File: config.mk
export PLATFORM = ihp-sg13g2
export DESIGN_NAME = alu_rr_sequencer
export DESIGN_NICKNAME = d
export VERILOG_FILES = /design/src/rtl/alu_rr_sequencer.sv
export SDC_FILE = /design/constraint.sdc
export NUM_CORES = 1
export LEC_CHECK = 0
export BUFFER_PORTS_ARGS = -buffer_cell sg13g2_buf_4
export CORE_ASPECT_RATIO = 0.7
export CORE_MARGIN = 25
export CORE_UTILIZATION = 50
export CTS_CLUSTER_DIAMETER = 200
export DETAILED_ROUTE_END_ITERATION = 10
export PLACE_DENSITY = 0.88
export SYNTH_ARGS = -nofsm -noshare
export SYNTH_HDL_FRONTEND = slang
export SYNTH_SLANG_ARGS = --single-unit
File: constraint.sdc
create_clock -name clk_i -period 3.4 [get_ports clk_i]
set_input_delay 0.68 -clock clk_i [delete_from_list [all_inputs] [get_ports clk_i]]
set_output_delay 0.68 -clock clk_i [all_outputs]
set_load 0.05 [all_outputs]
File: src/rtl/alu_rr_sequencer.sv
// Round-robin sequencer sharing one registered ALU among NREQ requesters.
// One op in flight: IDLE -> ISSUE -> CAPTURE -> RESP; the response waits indefinitely for rsp_ready_i.
module alu_rr_sequencer #(
  parameter int WIDTH = 8,
  parameter int NREQ  = 4,
  localparam int IDW  = $clog2(NREQ)
) (
  input  logic                  clk_i,
  input  logic                  rst_i,
  input  logic [NREQ-1:0]       req_valid_i,
  input  logic [NREQ*WIDTH-1:0] req_a_i,
  input  logic [NREQ*WIDTH-1:0] req_b_i,
  input  logic [NREQ*4-1:0]     req_sel_i,
  output logic [NREQ-1:0]       req_ready_o,
  output logic [WIDTH-1:0]      alu_a_o,
  output logic [WIDTH-1:0]      alu_b_o,
  output logic [3:0]            alu_sel_o,
  input  logic [WIDTH-1:0]      alu_c_i,
  input  logic                  alu_zero_i,
  input  logic                  alu_ovf_i,
  input  logic                  alu_cout_i,
  output logic                  rsp_valid_o,
  input  logic                  rsp_ready_i,
  output logic [IDW-1:0]        rsp_id_o,
  output logic [WIDTH-1:0]      rsp_data_o,
  output logic                  rsp_zero_o,
  output logic                  rsp_ovf_o,
  output logic                  rsp_cout_o
);

  typedef enum logic [1:0] {
    S_IDLE    = 2'd0,
    S_ISSUE   = 2'd1,
    S_CAPTURE = 2'd2,
    S_RESP    = 2'd3
  } state_t;

  state_t           state_q;
  logic [IDW-1:0]   rr_ptr_q;
  logic [IDW-1:0]   rr_ptr_d;
  logic [WIDTH-1:0] op_a_q;
  logic [WIDTH-1:0] op_b_q;
  logic [3:0]       op_sel_q;
  logic [IDW-1:0]   op_id_q;
  logic [WIDTH-1:0] rsp_data_q;
  logic             rsp_valid_q;
  logic             zero_q;
  logic             ovf_q;
  logic             cout_q;

  logic [NREQ-1:0]  grant_oh;
  logic [IDW-1:0]   grant_id;
  logic             any_vld;

  // Scan from rr_ptr upward with wrap; the first valid requester wins.
  always_comb begin
    logic [IDW:0] pos;
    logic [IDW-1:0] idx;
    grant_oh = '0;
    grant_id = '0;
    any_vld  = 1'b0;
    pos      = '0;
    idx      = '0;
    for (int k = 0; k < NREQ; k++) begin
      pos = {1'b0, rr_ptr_q} + (IDW+1)'(k);
      if (pos >= (IDW+1)'(NREQ)) begin
        pos = pos - (IDW+1)'(NREQ);
      end
      idx = pos[IDW-1:0];
      if (!any_vld && req_valid_i[idx]) begin
        any_vld       = 1'b1;
        grant_oh[idx] = 1'b1;
        grant_id      = idx;
      end
    end
  end

  assign rr_ptr_d = (grant_id == IDW'(NREQ-1)) ? '0 : grant_id + IDW'(1);

  always_ff @(posedge clk_i or posedge rst_i) begin
    if (rst_i) begin
      state_q     <= S_IDLE;
      rr_ptr_q    <= '0;
      op_a_q      <= '0;
      op_b_q      <= '0;
      op_sel_q    <= '0;
      op_id_q     <= '0;
      rsp_data_q  <= '0;
      rsp_valid_q <= 1'b0;
      zero_q      <= 1'b0;
      ovf_q       <= 1'b0;
      cout_q      <= 1'b0;
    end else begin
      case (state_q)
        S_IDLE: begin
          if (any_vld) begin
            op_a_q   <= req_a_i[grant_id*WIDTH +: WIDTH];
            op_b_q   <= req_b_i[grant_id*WIDTH +: WIDTH];
            op_sel_q <= req_sel_i[grant_id*4 +: 4];
            op_id_q  <= grant_id;
            rr_ptr_q <= rr_ptr_d;
            state_q  <= S_ISSUE;
          end
        end
        S_ISSUE: begin
          // Flags are combinational from the ALU inputs, so they belong to this cycle,
          // one cycle ahead of the registered result.
          if (op_sel_q[3:2] == 2'b00) begin
            zero_q <= alu_zero_i;
            ovf_q  <= alu_ovf_i;
            cout_q <= alu_cout_i;
          end else begin
            zero_q <= 1'b0;
            ovf_q  <= 1'b0;
            cout_q <= 1'b0;
          end
          state_q <= S_CAPTURE;
        end
        S_CAPTURE: begin
          rsp_data_q  <= alu_c_i;
          rsp_valid_q <= 1'b1;
          state_q     <= S_RESP;
        end
        S_RESP: begin
          if (rsp_ready_i) begin
            rsp_valid_q <= 1'b0;
            state_q     <= S_IDLE;
          end
        end
        default: state_q <= S_IDLE;
      endcase
    end
  end

  assign req_ready_o = (state_q == S_IDLE && !rst_i) ? grant_oh : '0;
  assign alu_a_o     = op_a_q;
  assign alu_b_o     = op_b_q;
  assign alu_sel_o   = op_sel_q;
  assign rsp_valid_o = rsp_valid_q;
  assign rsp_id_o    = op_id_q;
  assign rsp_data_o  = rsp_data_q;
  assign rsp_zero_o  = zero_q;
  assign rsp_ovf_o   = ovf_q;
  assign rsp_cout_o  = cout_q;

endmodule

File: ihp-sg13g2_excerpts/config.mk
# Some lines of ihp-sg13g2/config.mk
# The design's config.mk overrides what is set with ?=.
export DONT_USE_CELLS += \
sg13g2_lgcp_1 \
sg13g2_sighold \
sg13g2_slgcp_1 \
sg13g2_dfrbp_2
export MIN_ROUTING_LAYER    ?= Metal2
export MAX_ROUTING_LAYER    ?= Metal5
File: ihp-sg13g2_excerpts/tech.lef
# Some lines of ihp-sg13g2/lef/sg13g2_tech.lef
LAYER Metal1
  TYPE ROUTING ;
  DIRECTION HORIZONTAL ;
  PITCH 0.42 ;
  WIDTH 0.16 ;
END Metal1
LAYER Metal2
  TYPE ROUTING ;
  DIRECTION VERTICAL ;
  PITCH 0.48 ;
  WIDTH 0.20 ;
END Metal2
LAYER Metal3
  TYPE ROUTING ;
  DIRECTION HORIZONTAL ;
  PITCH 0.42 ;
  WIDTH 0.20 ;
END Metal3
LAYER Metal4
  TYPE ROUTING ;
  DIRECTION VERTICAL ;
  PITCH 0.48 ;
  WIDTH 0.20 ;
END Metal4
LAYER Metal5
  TYPE ROUTING ;
  DIRECTION HORIZONTAL ;
  PITCH 0.42 ;
  WIDTH 0.20 ;
END Metal5
# Some lines of ihp-sg13g2/lef/sg13g2_stdcell.lef
SITE CoreSite
  CLASS CORE ;
  SIZE 0.48 BY 3.78 ;
END CoreSite
File: ihp-sg13g2_excerpts/setRC.tcl
# Some lines of ihp-sg13g2/setRC.tcl
# Resistance in kohm and capacitance in pF, per um of wire. Final timing uses extracted values instead.
set_layer_rc -layer Metal2 -resistance 2.53519E-03 -capacitance 1.69121E-04
set_layer_rc -layer Metal3 -resistance 1.54329E-03 -capacitance 1.82832E-04
set_layer_rc -layer Metal4 -resistance 6.31424E-04 -capacitance 1.66454E-04
set_layer_rc -layer Metal5 -resistance 6.84051E-04 -capacitance 8.57431E-05
set_wire_rc -signal -resistance 2.07259E-03 -capacitance 1.73072E-04
set_wire_rc -clock -resistance 2.48603E-03 -capacitance 1.44812E-04
File: ihp-sg13g2_excerpts/cells.lib
/* An excerpt, not the whole library; the values are those that the flow read. Cells: for some kinds
   of gate, the type with the most instances after synthesis of run 1. It also covers part of the
   worst setup path after layout of run 1. Delay tables are given for some arcs of that path, cut to
   the rows and columns near its slews and loads. Of an arc's conditions, only those that set its
   delay on the path are kept. Other cells, attributes and tables are omitted. */
/* ihp-sg13g2/lib/sg13g2_stdcell_typ_1p20V_25C.lib */
library (sg13g2_stdcell_typ_1p20V_25C) {
  delay_model : table_lookup;
  capacitive_load_unit (1,pf);
  leakage_power_unit : "1pW";
  time_unit : "1ns";
  voltage_unit : "1V";
  input_threshold_pct_fall : 50;
  input_threshold_pct_rise : 50;
  nom_temperature : 25;
  nom_voltage : 1.2;
  output_threshold_pct_fall : 50;
  output_threshold_pct_rise : 50;
  slew_lower_threshold_pct_fall : 20;
  slew_lower_threshold_pct_rise : 20;
  slew_upper_threshold_pct_fall : 80;
  slew_upper_threshold_pct_rise : 80;
  operating_conditions (sg13g2_stdcell_typ_1p20V_25C) {
    process : 1;
    temperature : 25;
    voltage : 1.2;
  }
  lu_table_template (TIMING_DELAY_7x7ds1) {
    variable_1 : input_net_transition;
    variable_2 : total_output_net_capacitance;
  }
  cell (sg13g2_a22oi_1) {
    area : 10.8486;
    cell_leakage_power : 138.865;
    pin (Y) {
      direction : "output";
      function : "!((A1*A2)+(B1*B2))";
      timing () {
        related_pin : "B1";
        timing_sense : negative_unate;
        timing_type : combinational;
        when : "(A1 * !A2)";
        cell_rise (TIMING_DELAY_7x7ds1) {
          index_1 ("0.0186, 0.0966, 0.174");
          index_2 ("0.001, 0.0234");
          values ( \
            "0.0570122, 0.189285", \
            "0.0875936, 0.225227", \
            "0.108453, 0.259634" \
          );
        }
      }
    }
    pin (A1) {
      direction : "input";
      capacitance : 0.00310361;
      rise_capacitance : 0.00308057;
      fall_capacitance : 0.00312665;
    }
    pin (A2) {
      direction : "input";
      capacitance : 0.00309569;
      rise_capacitance : 0.00314706;
      fall_capacitance : 0.00304433;
    }
    pin (B1) {
      direction : "input";
      capacitance : 0.00303787;
      rise_capacitance : 0.00317505;
      fall_capacitance : 0.0029007;
    }
    pin (B2) {
      direction : "input";
      capacitance : 0.00301539;
      rise_capacitance : 0.00307879;
      fall_capacitance : 0.002952;
    }
  }
  cell (sg13g2_buf_1) {
    area : 7.2576;
    pin (X) {
      direction : "output";
      function : "A";
      timing () {
        related_pin : "A";
        timing_sense : positive_unate;
        timing_type : combinational;
        cell_rise (TIMING_DELAY_7x7ds1) {
          index_1 ("0.0966, 0.174, 0.3294");
          index_2 ("0.0234, 0.039, 0.0648, 0.108");
          values ( \
            "0.149228, 0.192875, 0.26469, 0.385024", \
            "0.170779, 0.214343, 0.286279, 0.406452", \
            "0.202704, 0.246186, 0.317797, 0.437829" \
          );
        }
      }
    }
    pin (A) {
      direction : "input";
      capacitance : 0.00226339;
      rise_capacitance : 0.00229273;
      fall_capacitance : 0.00223405;
    }
  }
  cell (sg13g2_dfrbpq_1) {
    area : 48.9888;
    cell_leakage_power : 510.516;
    pin (Q) {
      direction : "output";
      function : "IQ";
    }
    pin (CLK) {
      direction : "input";
      capacitance : 0.00276968;
      rise_capacitance : 0.00296935;
      fall_capacitance : 0.00253673;
    }
    pin (D) {
      direction : "input";
      capacitance : 0.00141962;
      rise_capacitance : 0.00140953;
      fall_capacitance : 0.00142972;
    }
    pin (RESET_B) {
      direction : "input";
      capacitance : 0.00508666;
      rise_capacitance : 0.00509659;
      fall_capacitance : 0.00507838;
    }
    ff (IQ,IQN) {
      clear : "RESET_B'";
      clocked_on : "CLK";
      next_state : "D";
    }
  }
  cell (sg13g2_inv_1) {
    area : 5.4432;
    cell_leakage_power : 63.0032;
    pin (Y) {
      direction : "output";
      function : "!(A)";
      timing () {
        related_pin : "A";
        timing_sense : negative_unate;
        timing_type : combinational;
        cell_rise (TIMING_DELAY_7x7ds1) {
          index_1 ("0.0186, 0.0966");
          index_2 ("0.001, 0.0234, 0.039");
          values ( \
            "0.0205647, 0.0848969, 0.128137", \
            "0.0398334, 0.127379, 0.172342" \
          );
        }
      }
    }
    pin (A) {
      direction : "input";
      capacitance : 0.00286745;
      rise_capacitance : 0.0029192;
      fall_capacitance : 0.00281571;
    }
  }
  cell (sg13g2_mux2_1) {
    area : 18.144;
    cell_leakage_power : 246.339;
    pin (X) {
      direction : "output";
      function : "(!S*A0)+(S*A1)";
      timing () {
        related_pin : "S";
        timing_sense : negative_unate;
        timing_type : combinational;
        when : "(A0 * !A1)";
        cell_fall (TIMING_DELAY_7x7ds1) {
          index_1 ("0.174, 0.3294");
          index_2 ("0.001, 0.0234");
          values ( \
            "0.193266, 0.259153", \
            "0.223782, 0.289763" \
          );
        }
      }
    }
    pin (A0) {
      direction : "input";
      capacitance : 0.00278055;
      rise_capacitance : 0.00282301;
      fall_capacitance : 0.00273808;
    }
    pin (A1) {
      direction : "input";
      capacitance : 0.00288461;
      rise_capacitance : 0.0029269;
      fall_capacitance : 0.00284232;
    }
    pin (S) {
      direction : "input";
      capacitance : 0.00505031;
      rise_capacitance : 0.00509659;
      fall_capacitance : 0.00500403;
    }
  }
  cell (sg13g2_nand2_1) {
    area : 7.2576;
    cell_leakage_power : 81.2456;
    pin (Y) {
      direction : "output";
      function : "!(A*B)";
      timing () {
        related_pin : "B";
        timing_sense : negative_unate;
        timing_type : combinational;
        cell_fall (TIMING_DELAY_7x7ds1) {
          index_1 ("0.0186, 0.0966, 0.174, 0.3294");
          index_2 ("0.001, 0.0234");
          values ( \
            "0.0350609, 0.128175", \
            "0.0596944, 0.16506", \
            "0.0739712, 0.196359", \
            "0.0923331, 0.247586" \
          );
        }
      }
    }
    pin (A) {
      direction : "input";
      capacitance : 0.00288593;
      rise_capacitance : 0.00292764;
      fall_capacitance : 0.00284422;
    }
    pin (B) {
      direction : "input";
      capacitance : 0.00297812;
      rise_capacitance : 0.00309603;
      fall_capacitance : 0.0028602;
    }
  }
  cell (sg13g2_o21ai_1) {
    area : 9.072;
    pin (Y) {
      direction : "output";
      function : "!((A1+A2)*B1)";
      timing () {
        related_pin : "A1";
        timing_sense : negative_unate;
        timing_type : combinational;
        cell_fall (TIMING_DELAY_7x7ds1) {
          index_1 ("0.0186, 0.0966");
          index_2 ("0.001, 0.0234, 0.039");
          values ( \
            "0.0463427, 0.141384, 0.206096", \
            "0.0732122, 0.176555, 0.241735" \
          );
        }
      }
    }
    pin (A1) {
      direction : "input";
      capacitance : 0.00337155;
      rise_capacitance : 0.00346418;
      fall_capacitance : 0.00327892;
    }
    pin (A2) {
      direction : "input";
      capacitance : 0.0033406;
      rise_capacitance : 0.00352754;
      fall_capacitance : 0.00315366;
    }
    pin (B1) {
      direction : "input";
      capacitance : 0.00320963;
      rise_capacitance : 0.00329962;
      fall_capacitance : 0.00311964;
    }
  }
}
* Word level (Yosys, flattened, before mapping) *
Cells that the tools add are included.

storage, ports and cells
  register bits = 38
  latch bits = 0
  memory bits (writable) = 0
  memory bits (read-only) = 0
  bits of input ports = 98
  memories kept = 0

operators by class
  add/sub/neg operators = 8
  multiply operators = 0
  divide/modulo/power cells = 0
  magnitude comparators = 12
  equality and inequality tests = 6
  shift-type cells = 3
  muxes and demuxes = 42
  bitwise operators = 3
  reduce and logical (&&, ||, !) cells = 18

operators with widths
  cell                                                  number
  variable part select 32 x 6 -> 8 bit                  2
  two-way mux 2 bit                                     11
  two-way mux 4 bit                                     5
  two-way mux 1 bit                                     16
  variable part select 16 x 5 -> 4 bit                  1
  < comparator 2 x 3 -> 1 bit (second input constant)   4
  bitwise OR 4 bit                                      3
  >= comparator 3 bit (second input constant)           3
  binary-select mux 1 bit (select 2 bit)                4
  demux 1 bit (select 2 bit)                            4
  >= comparator 2 x 1 -> 1 bit (second input constant)  4
  logical AND 1 bit                                     8
  case mux 2 bit (4 select lines)                       1
  subtractor 2 x 1 -> 2 bit (second input constant)     4
  adder 2 x 2 -> 3 bit (second input constant)          2
  == test 2 bit (second input constant)                 3
  AND reduction 2 bit                                   3
  zero test 1 bit                                       4
  zero test 2 bit                                       2
  inequality test 2 bit (second input constant)         2
  adder 2 x 1 -> 3 bit (second input constant)          1
  >= comparator 2 x 3 -> 1 bit (second input constant)  1
  adder 2 x 1 -> 2 bit (second input constant)          1
  == test 2 x 1 -> 1 bit (second input constant)        1
  other kinds (2)                                       2

* Longest topological paths before layout *
Gate-level depths: netlist of run 1.

  depth after elaboration = 16
  mapped depth = 8

* Worst setup path before layout of run 1 *
Ideal clock, no wire load.

  path kind = in2out
  start = input port req_valid_i[0]
  end = output port req_ready_o[1]
  arrival = 1.596 ns
  data required time = 2.720 ns
  setup slack = 1.124 ns
  cell stages on the path = 4
  path buffers = 0
  path through = or2_1 -> a21oi_1 -> o21ai_1 -> nor4_1

on the way
  longest elaborated chain between the ends = 13

RTL lines
  what                                     line  RTL
  start, declared                          10    input logic [NREQ-1:0] req_valid_i,
  binary-select mux 1 bit (select 2 bit)   70    if (!any_vld && req_valid_i[idx]) begin
  two-way mux 1 bit (implied by the code)  70
  two-way mux 1 bit                        70
  zero test 1 bit                          70
  logical AND 1 bit                        70
  two-way mux 1 bit                        70
  zero test 1 bit                          70
  logical AND 1 bit                        70
  two-way mux 1 bit                        70
  zero test 1 bit                          70
  logical AND 1 bit                        70
  two-way mux 4 bit *                      70
  two-way mux 4 bit *                      135   assign req_ready_o = (state_q == S_IDLE && !rst_i) ? grant_oh : '0;
  end, declared                            14    output logic [NREQ-1:0] req_ready_o,

Mark *: on every way between the ends. The rest lies on a longest branch, timed or not. The select of a mux whose other input is x is not followed.

* Final worst setup path of run 1 *
  start = input port req_valid_i[0]
  end = register op_sel_q[2], in the netlist alu_sel_o[2]

on the way
  longest elaborated chain between the ends = 13

RTL lines
  what                                                                                line  RTL
  binary-select mux 1 bit (select 2 bit)                                              70
  two-way mux 1 bit (implied by the code)                                             70
  two-way mux 1 bit                                                                   70
  zero test 1 bit                                                                     70
  logical AND 1 bit                                                                   70
  two-way mux 1 bit                                                                   70
  zero test 1 bit                                                                     70
  logical AND 1 bit                                                                   70
  two-way mux 1 bit                                                                   70
  zero test 1 bit                                                                     70
  logical AND 1 bit                                                                   70
  two-way mux 2 bit / two-way mux 1 bit (equally long branches)                       70
  variable part select 16 x 5 -> 4 bit / AND reduction 2 bit (equally long branches)  -
  end signal, assigned                                                                99    op_sel_q <= req_sel_i[grant_id*4 +: 4];
  end, declared                                                                       43    logic [3:0] op_sel_q;

Parallel ways exist; a longest one is shown, timed or not. The select of a mux whose other input is x is not followed.
A chain may end at the register's enable or synchronous reset.

* Cells and area after synthesis of run 1, for the excerpt's cell types *
instances and area
  cell              number  area (µm²)
  mux2_1            44      798.3
  dfrbpq_1          38      1861.6
  nand2_1           35      254.0
  a22oi_1           20      217.0
  inv_1             8       43.5
  o21ai_1           6       54.4
  buf_1             1       7.3
  other types (21)  48      767.5
  total             200     4003.6

* Cell delays on the worst setup path of the routed design of run 1 *
Loads are pin plus wire capacitance. Wire resistance can move a delay away from a plain table lookup.

start of the path
  path kind = in2reg
  input arrival = 0.6800 ns

arc by arc
  cell      timing arc  edges         input wire delay (ns)  input transition (ns)  load (pF)  cell delay (ns)
  buf_4     A -> X      fall -> fall  0.0001                 0.0002                 0.0250     0.0700
  inv_1     A -> Y      fall -> rise  0.0003                 0.0322                 0.0109     0.0540
  o21ai_1   A1 -> Y     rise -> fall  0.0001                 0.0527                 0.0083     0.0903
  a221oi_1  A2 -> Y     fall -> rise  0.0002                 0.0711                 0.0098     0.2176
  buf_1     A -> X      rise -> rise  0.0001                 0.1842                 0.0697     0.3016
  buf_1     A -> X      rise -> rise  0.0006                 0.2873                 0.0507     0.2693
  buf_1     A -> X      rise -> rise  0.0013                 0.2117                 0.0523     0.2589
  mux2_1    S -> X      rise -> fall  0.0005                 0.2178                 0.0077     0.2216
  a22oi_1   B1 -> Y     fall -> rise  0.0001                 0.0468                 0.0121     0.1344
  nand2_1   B -> Y      rise -> fall  0.0003                 0.1367                 0.0054     0.0897

at the end point
  arrival = 2.3911 ns
  data required time = 3.5037 ns
  setup slack = 1.1126 ns

==> results.cfg, run 1 <==
[pwr]
swShare_pct = 34.9
pwr-share-clk_pct = 8.5
p_sw_mw = 0.814
p_per_area_mw_per_mm2 = 387
combPwrFrac_pct = 48.5
peakVddDrop_mv = 2.97
p_int_mw = 1.52
power_leakage_nw = 155
seqPwrFrac_pct = 43.0

[cts]
clk_root_buffer_cell = buf_4
cts_setup_buffers = 0
clock_path_buffers = 2
clk_pin_slew_ns = 0.04
clk_latency_ns = 0.23
cts_buffers = 9
ctsHoldBuffers = 0
cts.sinks = 38
cts_resized = 0
cts_tree = built
htree_levels = 3

[setup_path]
regToRegStartpoint = rr_ptr_q[1]
r2r_end = alu_sel_o[2]
cp.arrival_ns = 2.39
worstPathRequired_ns = 3.50
cp_max_fo = 8
critPathKind = in -> reg
rrSetupSlack_ns = 1.28
cp-end-kind = flop
start_kind = input port
ff2ff_path_depth = 10
cp-startpoint = req_valid_i[0]

[placement]
portBuffers = 135
hpwl_um = 10100
gp_congestion = 0.606
placed_cell_area_mm2 = 0.00588

[final_layout]
seq_area_mm2 = 0.00186
final_util_pct = 79.0
multiInputGateArea_mm2 = 0.00185
n_fill_cell = 327
area_delta_synth_final_pct = 50.3
n_antenna_cell = 0
nets = 455
design_area_mm2 = 0.00602
layout-drive-gt1-share_pct = 41.5

[yosys]
yosys-top-cells-area = dfrbpq_1, mux2_1, nand2_1
synth_compound_area_share_pct = 10.6
yosysWarnings = 1
synth.distinct_cells = 28
synth_seq_area_share_pct = 46.5
muxShareOfSynthArea_pct = 24.7
synthTopCellsByCount = mux2_1, dfrbpq_1, nand2_1
yosysMostFrequentCell = mux2_1
synth_top_area_share_pct = 46.5
synth_comb_area_leader = multiplexers
netlist_instances = 200
ys_seq_elements = 38
synth_xor_area_share_pct = 0
avgSynthCellArea_um2 = 20.0
syn-cell-area_mm2 = 0.00400
synth-simple-area-share_pct = 11.0
synth_nets = 298
synth_top_area_cell = dfrbpq_1
synthFlopType = dfrbpq_1

[global_routing]
grt_max_degree = 9
grt_usage_pct = 8.19
grt.metal2_usage_pct = 19.4
busiest_layer = Metal2
grt_remaining_overflow = 0
antenna_found_initial = 0
grt_use_metal4_pct = 0
use_metal3_pct = 13.9
grt_pass1_wl_um = 17100
grt_pass1_vias = 2259

[min_path]
min_from = alu_a_o[4]
hold_end = alu_a_o[4]
hold-path-cell-count = 2
hp-class = reg -> reg

[routing]
vias_per_cell = 5.79
postRouteAntennaNets = 0
num_vias = 2068
initialDrtViolationCount = 89
drt_wl_total_um = 11800
avgRoutedWirePerCell_um = 32.9
drc = 0
drtPass1Iterations = 4

[floorplanning]
die_h_um = 125
rows = 19
start_util_pct = 52.6
core_area_mm2 = 0.00762
fp.dieW_um = 157
taps = 0
dieArea_mm2 = 0.0196
num_io_pins = 136

[sta]
maxSlewViolCount = 0
final_hold_viol_count = 0
maxSlewHeadroom_pct = 88.5
worst_pin_slew_ns = 0.287
setup_tns_ns = 0
clock_skew_ns = 0.00594
period_share_pct = 67.3
drv_fanout = 0
fin_crit_ns = 2.29
finalSetupViolCount = 0
max_freq_ghz = 0.437
rsz0062_at_grt = no

[outcome]
status = complete, no violations

[job]
drv_cap = 0
## flip-flops by register name, indices dropped and copies added (netlist names)
signal       count
rsp_cout_o       1
rsp_id_o         2
alu_b_o          8
rsp_zero_o       1
alu_a_o          8
rsp_valid_o      1
state_q          2
rsp_data_o       8
rr_ptr_q         2
rsp_ovf_o        1
alu_sel_o        4
## critical path, stage by stage
cell and delay, ns:
buf_4 0.07, inv_1 0.05, o21ai_1 0.09, a221oi_1 0.22
buf_1 0.30, buf_1 0.27, buf_1 0.26, mux2_1 0.22
a22oi_1 0.13, nand2_1 0.09
## routing by layer
metal	up-vias	routed length [µm]
Metal2	957	6000
Metal3	38	5610
Metal4	0	144
Metal1	1073	-
Metal5	-	0
## how the worst max path moves through the flow
| stage | end | slack [ns] | cells past startpoint |
|---|---|---|---|
| finish | alu_sel_o[2] | 1.11 | 10 |
| global route | alu_sel_o[2] | 1.0 | 10 |
| CTS | alu_sel_o[2] | 1.15 | 10 |
| detailed placement | alu_sel_o[2] | 0.95 | 10 |
| global placement | alu_sel_o[2] | 1.07 | 10 |
| floorplan | req_ready_o[1] | 1.12 | 4 |
## placed cells by master (no fill, tap or decap), types with 2 or more instances in the layout
cell,netlist,final
buf_4,1,144
mux2_1,44,44
dfrbpq_1,38,38
nand2_1,35,35
buf_1,1,21
a22oi_1,20,20
inv_1,8,10
a21oi_1,8,8
o21ai_1,6,6
mux4_1,5,5
a21o_1,4,4
nor3_1,3,3
nor2_1,3,3
nand2b_1,3,3
nor2b_1,2,2
and3_1,2,2
## cell families (layout without fill, tap and decap cells)
kind of cell / after synthesis / after routing
flip-flops: 38 / 38
buffers and inverters: 19 / 176
AO/OA/AOI/OAI: 40 / 40
AND/OR/NAND/NOR: 54 / 54
multiplexers: 49 / 49
## metrics by stage
step | instances | setup WS (ns) | power (mW) | hold slack, ns
after CTS | 357 | 1.15 | 2.35 | 0.289
after detailed placement | 346 | 0.947 | 2.14 | 0.279
after floorplan | 200 | 1.12 | 1.79 | 0.312
after global routing | 357 | 0.995 | 2.44 | 0.303
final | 357 | 1.11 | 2.33 | 0.287
after global placement | 346 | 1.07 | 2.12 | 0.272
## power groups by stage
stage	Sequential (mW)	Combinational, mW	Clock, mW
6_report	1.00	1.13	0.198
5_1_grt	1.02	1.20	0.218
4_1_cts	1.00	1.15	0.202
3_5_place_dp	1.00	1.14	0
3_3_place_gp	0.997	1.12	0
2_1_floorplan	1.29	0.493	0
## cell type report
cell class	count	share of cell area (%)
repair buffers	156	35.1
flip-flops and latches	38	30.9
multi-input cells	143	30.8
clock buffers	9	2.17
inverters	9	0.844
clock inverters	2	0.181
Power figures use the tool's default switching activity.
==> run 2: changes to the inputs <==
Settings changed: CORE_UTILIZATION 50 to 47, PLACE_DENSITY 0.88 to 0.84.
Clock period 3.4 ns to 2.19 ns, I/O delays scaled along.
==> run 2 against run 1 <==
Compared with the run above:
- sequential power increased by 55%
- sequential cell count unchanged
- clock skew is essentially flat
- core utilization is 6.1 points lower
- sequential share of layout area hardly changed
- worst setup slack got worse by 0.65 ns
- critical path type is now reg -> out
- largest cell class unchanged
- largest power group unchanged
==> results.cfg, run 2 (same netlist as run 1, synthesis figures left out) <==
[routing]
drtPass1Iterations = 6
avgRoutedWirePerCell_um = 31.8
drt_wl_total_um = 11400
vias_per_cell = 5.62
postRouteAntennaNets = 0
initialDrtViolationCount = 109
metal4_length_um = 42
num_vias = 2013
drc = 0
metal2_length_um = 5500
wl_metal3_um = 5850

[setup_path]
ff2ff_path_depth = 8
worstPathRequired_ns = 1.75
cp-startpoint = rr_ptr_q[1]
r2r_end = alu_b_o[0]
start_kind = flop
cp_max_fo = 7
regToRegStartpoint = rr_ptr_q[1]
critPathKind = reg -> out
cp-end-kind = output port
cp.arrival_ns = 1.28
rrSetupSlack_ns = 0.50
cp-endpoint = req_ready_o[3]

[final_layout]
area_delta_synth_final_pct = 50.5
final_util_pct = 72.9
layout_common_cells = buf_4, mux2_1, dfrbpq_1
n_antenna_cell = 0
mostFrequentLayoutCell = buf_4
layout-drive-gt1-share_pct = 41.6
nets = 456

[sta]
rsz0062_at_grt = no
finalSetupViolCount = 0
fin_crit_ns = 1.72
clock_skew_ns = 0.00626
final_hold_viol_count = 0
worst_pin_slew_ns = 0.257
maxSlewHeadroom_pct = 89.7
setup_ws_ns = 0.467
drv_fanout = 0
max_freq_ghz = 0.581
maxSlewViolCount = 0
setup_tns_ns = 0
holdWs_ns = 0.286
period_share_pct = 78.7

[global_routing]
grt_use_metal4_pct = 0
use_metal3_pct = 13.7
busiest_layer = Metal2
grt_usage_pct = 7.56
grt_max_degree = 9
grt_pass1_wl_um = 16700
grt_pass1_vias = 2283
antenna_found_initial = 0
grt_remaining_overflow = 0
grt.metal2_usage_pct = 16.9

[cts]
cts.sinks = 38
ctsHoldBuffers = 0
clock_path_buffers = 2
clk_latency_ns = 0.22
cts_setup_buffers = 0
clk_pin_slew_ns = 0.04
clk_root_buffer_cell = buf_4
cts_tree = built
cts_resized = 0
cts_buffers = 9
htree_levels = 3

[placement]
hpwl_um = 9990
place_ws_ns = 0.364
portBuffers = 135
gp_congestion = 0.609

[floorplanning]
taps = 0
start_util_pct = 48.4
num_io_pins = 136
fp.dieW_um = 160
rows = 20
die_h_um = 127
core_area_mm2 = 0.00827
dieArea_mm2 = 0.0204

[min_path]
hp-class = reg -> reg

[pwr]
peakVddDrop_mv = 5.00
power_mw = 3.60
p_per_area_mw_per_mm2 = 598
power_leakage_nw = 199

[outcome]
status = complete, no violations

[job]
drv_cap = 0
-- run 2: how the worst min path moves through the flow --
stage	startpoint	end	slack [ns]	cells past startpoint
final	alu_b_o[5]	alu_b_o[5]	0.29	2
after global routing	alu_a_o[4]	alu_a_o[4]	0.30	2
after CTS	alu_b_o[5]	alu_b_o[5]	0.29	2
after floorplan	state_q[0]	state_q[0]	0.31	1
after global placement	alu_b_o[1]	alu_b_o[1]	0.27	2
after detailed placement	alu_b_o[5]	alu_b_o[5]	0.28	2
-- run 2: metal layers --
layer   part of all wire, %  vias up
Metal5                    0        -
Metal4                 0.37        0
Metal3                   51       15
Metal2                   48      924
Metal1                    -     1074
-- run 2: through the flow --
stage          instance area (µm²)  cells
5_1_grt                       6030    358
3_3_place_gp                  5890    347
3_5_place_dp                  5890    347
6_report                      6030    358
4_1_cts                       6030    358
2_1_floorplan                 4000    200
-- run 2: final cells by class --
| cell class | instances | area, µm² |
|---|---|---|
| Inverter | 9 | 50.8 |
| Clock inverter | 2 | 10.9 |
| Sequential cell | 38 | 1860 |
| Timing Repair Buffer | 157 | 2120 |
| Fill cell | 356 | 2250 |
| Clock buffer | 9 | 131 |
| Multi-Input combinational cell | 143 | 1850 |
-- run 2: critical path: stages (launching register included) --
cell and delay, ns:
dfrbpq_1 0.26, buf_1 0.16, o21ai_1 0.08, a221oi_1 0.26, and3_1 0.18, buf_4 0.13
-- run 2: where the power goes --
group / switching, mW / total, mW / internal (mW)
clock: 0.149 / 0.303 / 0.153
combinational: 0.952 / 1.75 / 0.798
sequential: 0.144 / 1.55 / 1.41
==> run 3: changes to the inputs <==
Settings changed: CORE_UTILIZATION 47 to 42, PLACE_DENSITY 0.84 to 0.79.
Clock period 2.19 ns to 1.42 ns, I/O delays scaled along.
==> run 3 against run 2 <==
Compared with the run above:
- critical path depth is 1 higher
- register-to-register slack worse by 0.38 ns
- die area is 7.6% higher
- clock skew is 0.0023 ns lower
- sequential share of layout area is 1.0 points lower
==> results.cfg, run 3 (same netlist as run 1, synthesis figures left out) <==
[min_path]
hp-class = in -> reg
min_from = alu_ovf_i

[global_routing]
grt_max_degree = 9
grt_pass1_wl_um = 17000
grt_usage_pct = 7.09
grt_remaining_overflow = 0
grt_pass1_vias = 2276
antenna_found_initial = 0

[job]
drv_cap = 0

[sta]
maxSlewHeadroom_pct = 90.7
fin_crit_ns = 1.34
rsz0062_at_grt = yes
setup_ws_ns = 0.0843
final_hold_viol_count = 0
finalSetupViolCount = 0
maxSlewViolCount = 0
max_freq_ghz = 0.749
setup_tns_ns = 0
clock_skew_ns = 0.00398
drv_fanout = 0
period_share_pct = 94.1
worst_pin_slew_ns = 0.233

[floorplanning]
fp.dieW_um = 167
die_h_um = 132
rows = 21
taps = 0
core_area_mm2 = 0.00922
dieArea_mm2 = 0.0220
num_io_pins = 136
start_util_pct = 43.4

[cts]
clk_pin_slew_ns = 0.04
cts_buffers = 9
clock_path_buffers = 2
cts.sinks = 38
clk_latency_ns = 0.22
htree_levels = 3
cts_tree = built
ctsHoldBuffers = 0
clk_root_buffer_cell = buf_4

[pwr]
p_per_area_mw_per_mm2 = 915
seqPwrFrac_pct = 42.0
combPwrFrac_pct = 49.8
pwr-share-clk_pct = 8.1
peakVddDrop_mv = 8.18
p_sw_mw = 1.95
power_mw = 5.71
p_int_mw = 3.76
swShare_pct = 34.2
power_leakage_nw = 248

[final_layout]
n_fill_cell = 429
layout_common_cells = buf_4, mux2_1, dfrbpq_1
n_antenna_cell = 0
area_delta_synth_final_pct = 56.0
final_cells = 371
mostFrequentLayoutCell = buf_4
nets = 469
layout-drive-gt1-share_pct = 44.7
design_area_mm2 = 0.00625

[outcome]
status = complete, no violations

[routing]
num_vias = 2044
postRouteAntennaNets = 0
vias_per_cell = 5.51
drtPass1Iterations = 4
drt_wl_total_um = 11700
drc = 0
initialDrtViolationCount = 102
avgRoutedWirePerCell_um = 31.5

[setup_path]
crit_chain = nand2_2 > o21ai_1 > a221oi_1 > buf_2 > and3_1 > buf_8
cp-end-kind = output port
critPathKind = reg -> out
cp_max_fo = 7
cp.arrival_ns = 1.05
cpPeakStageDelay_ns = 0.22
critPathSlowestCell = dfrbpq_2
crit_family = compound AO/OA/AOI/OAI gates
critPathBufInv = 2
cp-startpoint = rr_ptr_q[1]
regToRegStartpoint = rr_ptr_q[1]
worstPathRequired_ns = 1.14
start_kind = flop

[placement]
hpwl_um = 10300
gp_congestion = 0.612
place_ws_ns = -0.0881
placedCellCount = 357
placed_cell_area_mm2 = 0.00605
portBuffers = 135
[run 3: changes by cell type in the layout (fill, tap and decap cells not counted), sizes merged]
cell	previous run	this run
buf	166	179
[run 3: power groups by stage]
stage / clock network (mW) / registers (mW) / logic [mW]
global placement: 0 / 2.40 / 2.81
detailed placement: 0 / 2.41 / 2.84
global route: 0.517 / 2.45 / 3.03
finish: 0.465 / 2.40 / 2.85
floorplan: 0 / 3.10 / 1.18
CTS: 0.475 / 2.40 / 2.86
[run 3: worst paths after layout]
check | to | slack [ns] | cells past startpoint
worst min register to register | alu_b_o[3] | 0.29 | 2
max in group asynchronous | alu_a_o[1] | 0.74 | 3
worst min-delay path | rsp_ovf_o | 0.24 | 3
min in group asynchronous | rsp_id_o[0] | 0.38 | 2
worst max register to register | alu_b_o[1] | 0.12 | 10
worst max-delay path | req_ready_o[3] | 0.08 | 6
[run 3: worst register-to-register path, stage by stage (launching register included)]
cell,delay (ns)
dfrbpq_2,0.22
nand2_2,0.04
o21ai_1,0.05
a221oi_1,0.18
buf_1,0.13
buf_8,0.10
buf_8,0.09
buf_8,0.08
mux2_1,0.15
a22oi_1,0.08
nand2_1,0.06
[run 3: final cells by class]
class / instances / area [µm²] / area share, %
clock buffer: 9 / 131 / 2.09
clock inverter: 2 / 10.9 / 0.174
timing repair buffer: 170 / 2320 / 37.2
inverter: 9 / 50.8 / 0.813
sequential: 38 / 1870 / 29.9
multi-input combinational: 143 / 1870 / 29.9
[run 3: metal layers]
layer   share of wire [%]  routed length (µm)  global-route usage [%]  vias up
Metal1                  -                   -                       -     1104
Metal2                 48                5660                    16.0      922
Metal4               0.88                 103                       0        0
Metal3                 51                5910                    12.7       18
Metal5                  0                   0                       0        -
[run 3: what timing repair did]
action	CTS	global route
setup buffers	3	0
setup endpoints to repair	1	20
gates cloned	0	0
gates resized for setup	1	8
pin swaps	2	1
[run 3: through the flow]
step	util, %	hold WS (ns)
floorplan	-	0.322
global placement	65.6	0.274
detailed placement	65.6	0.279
CTS	67.4	0.231
global route	67.7	0.231
finish	67.7	0.241
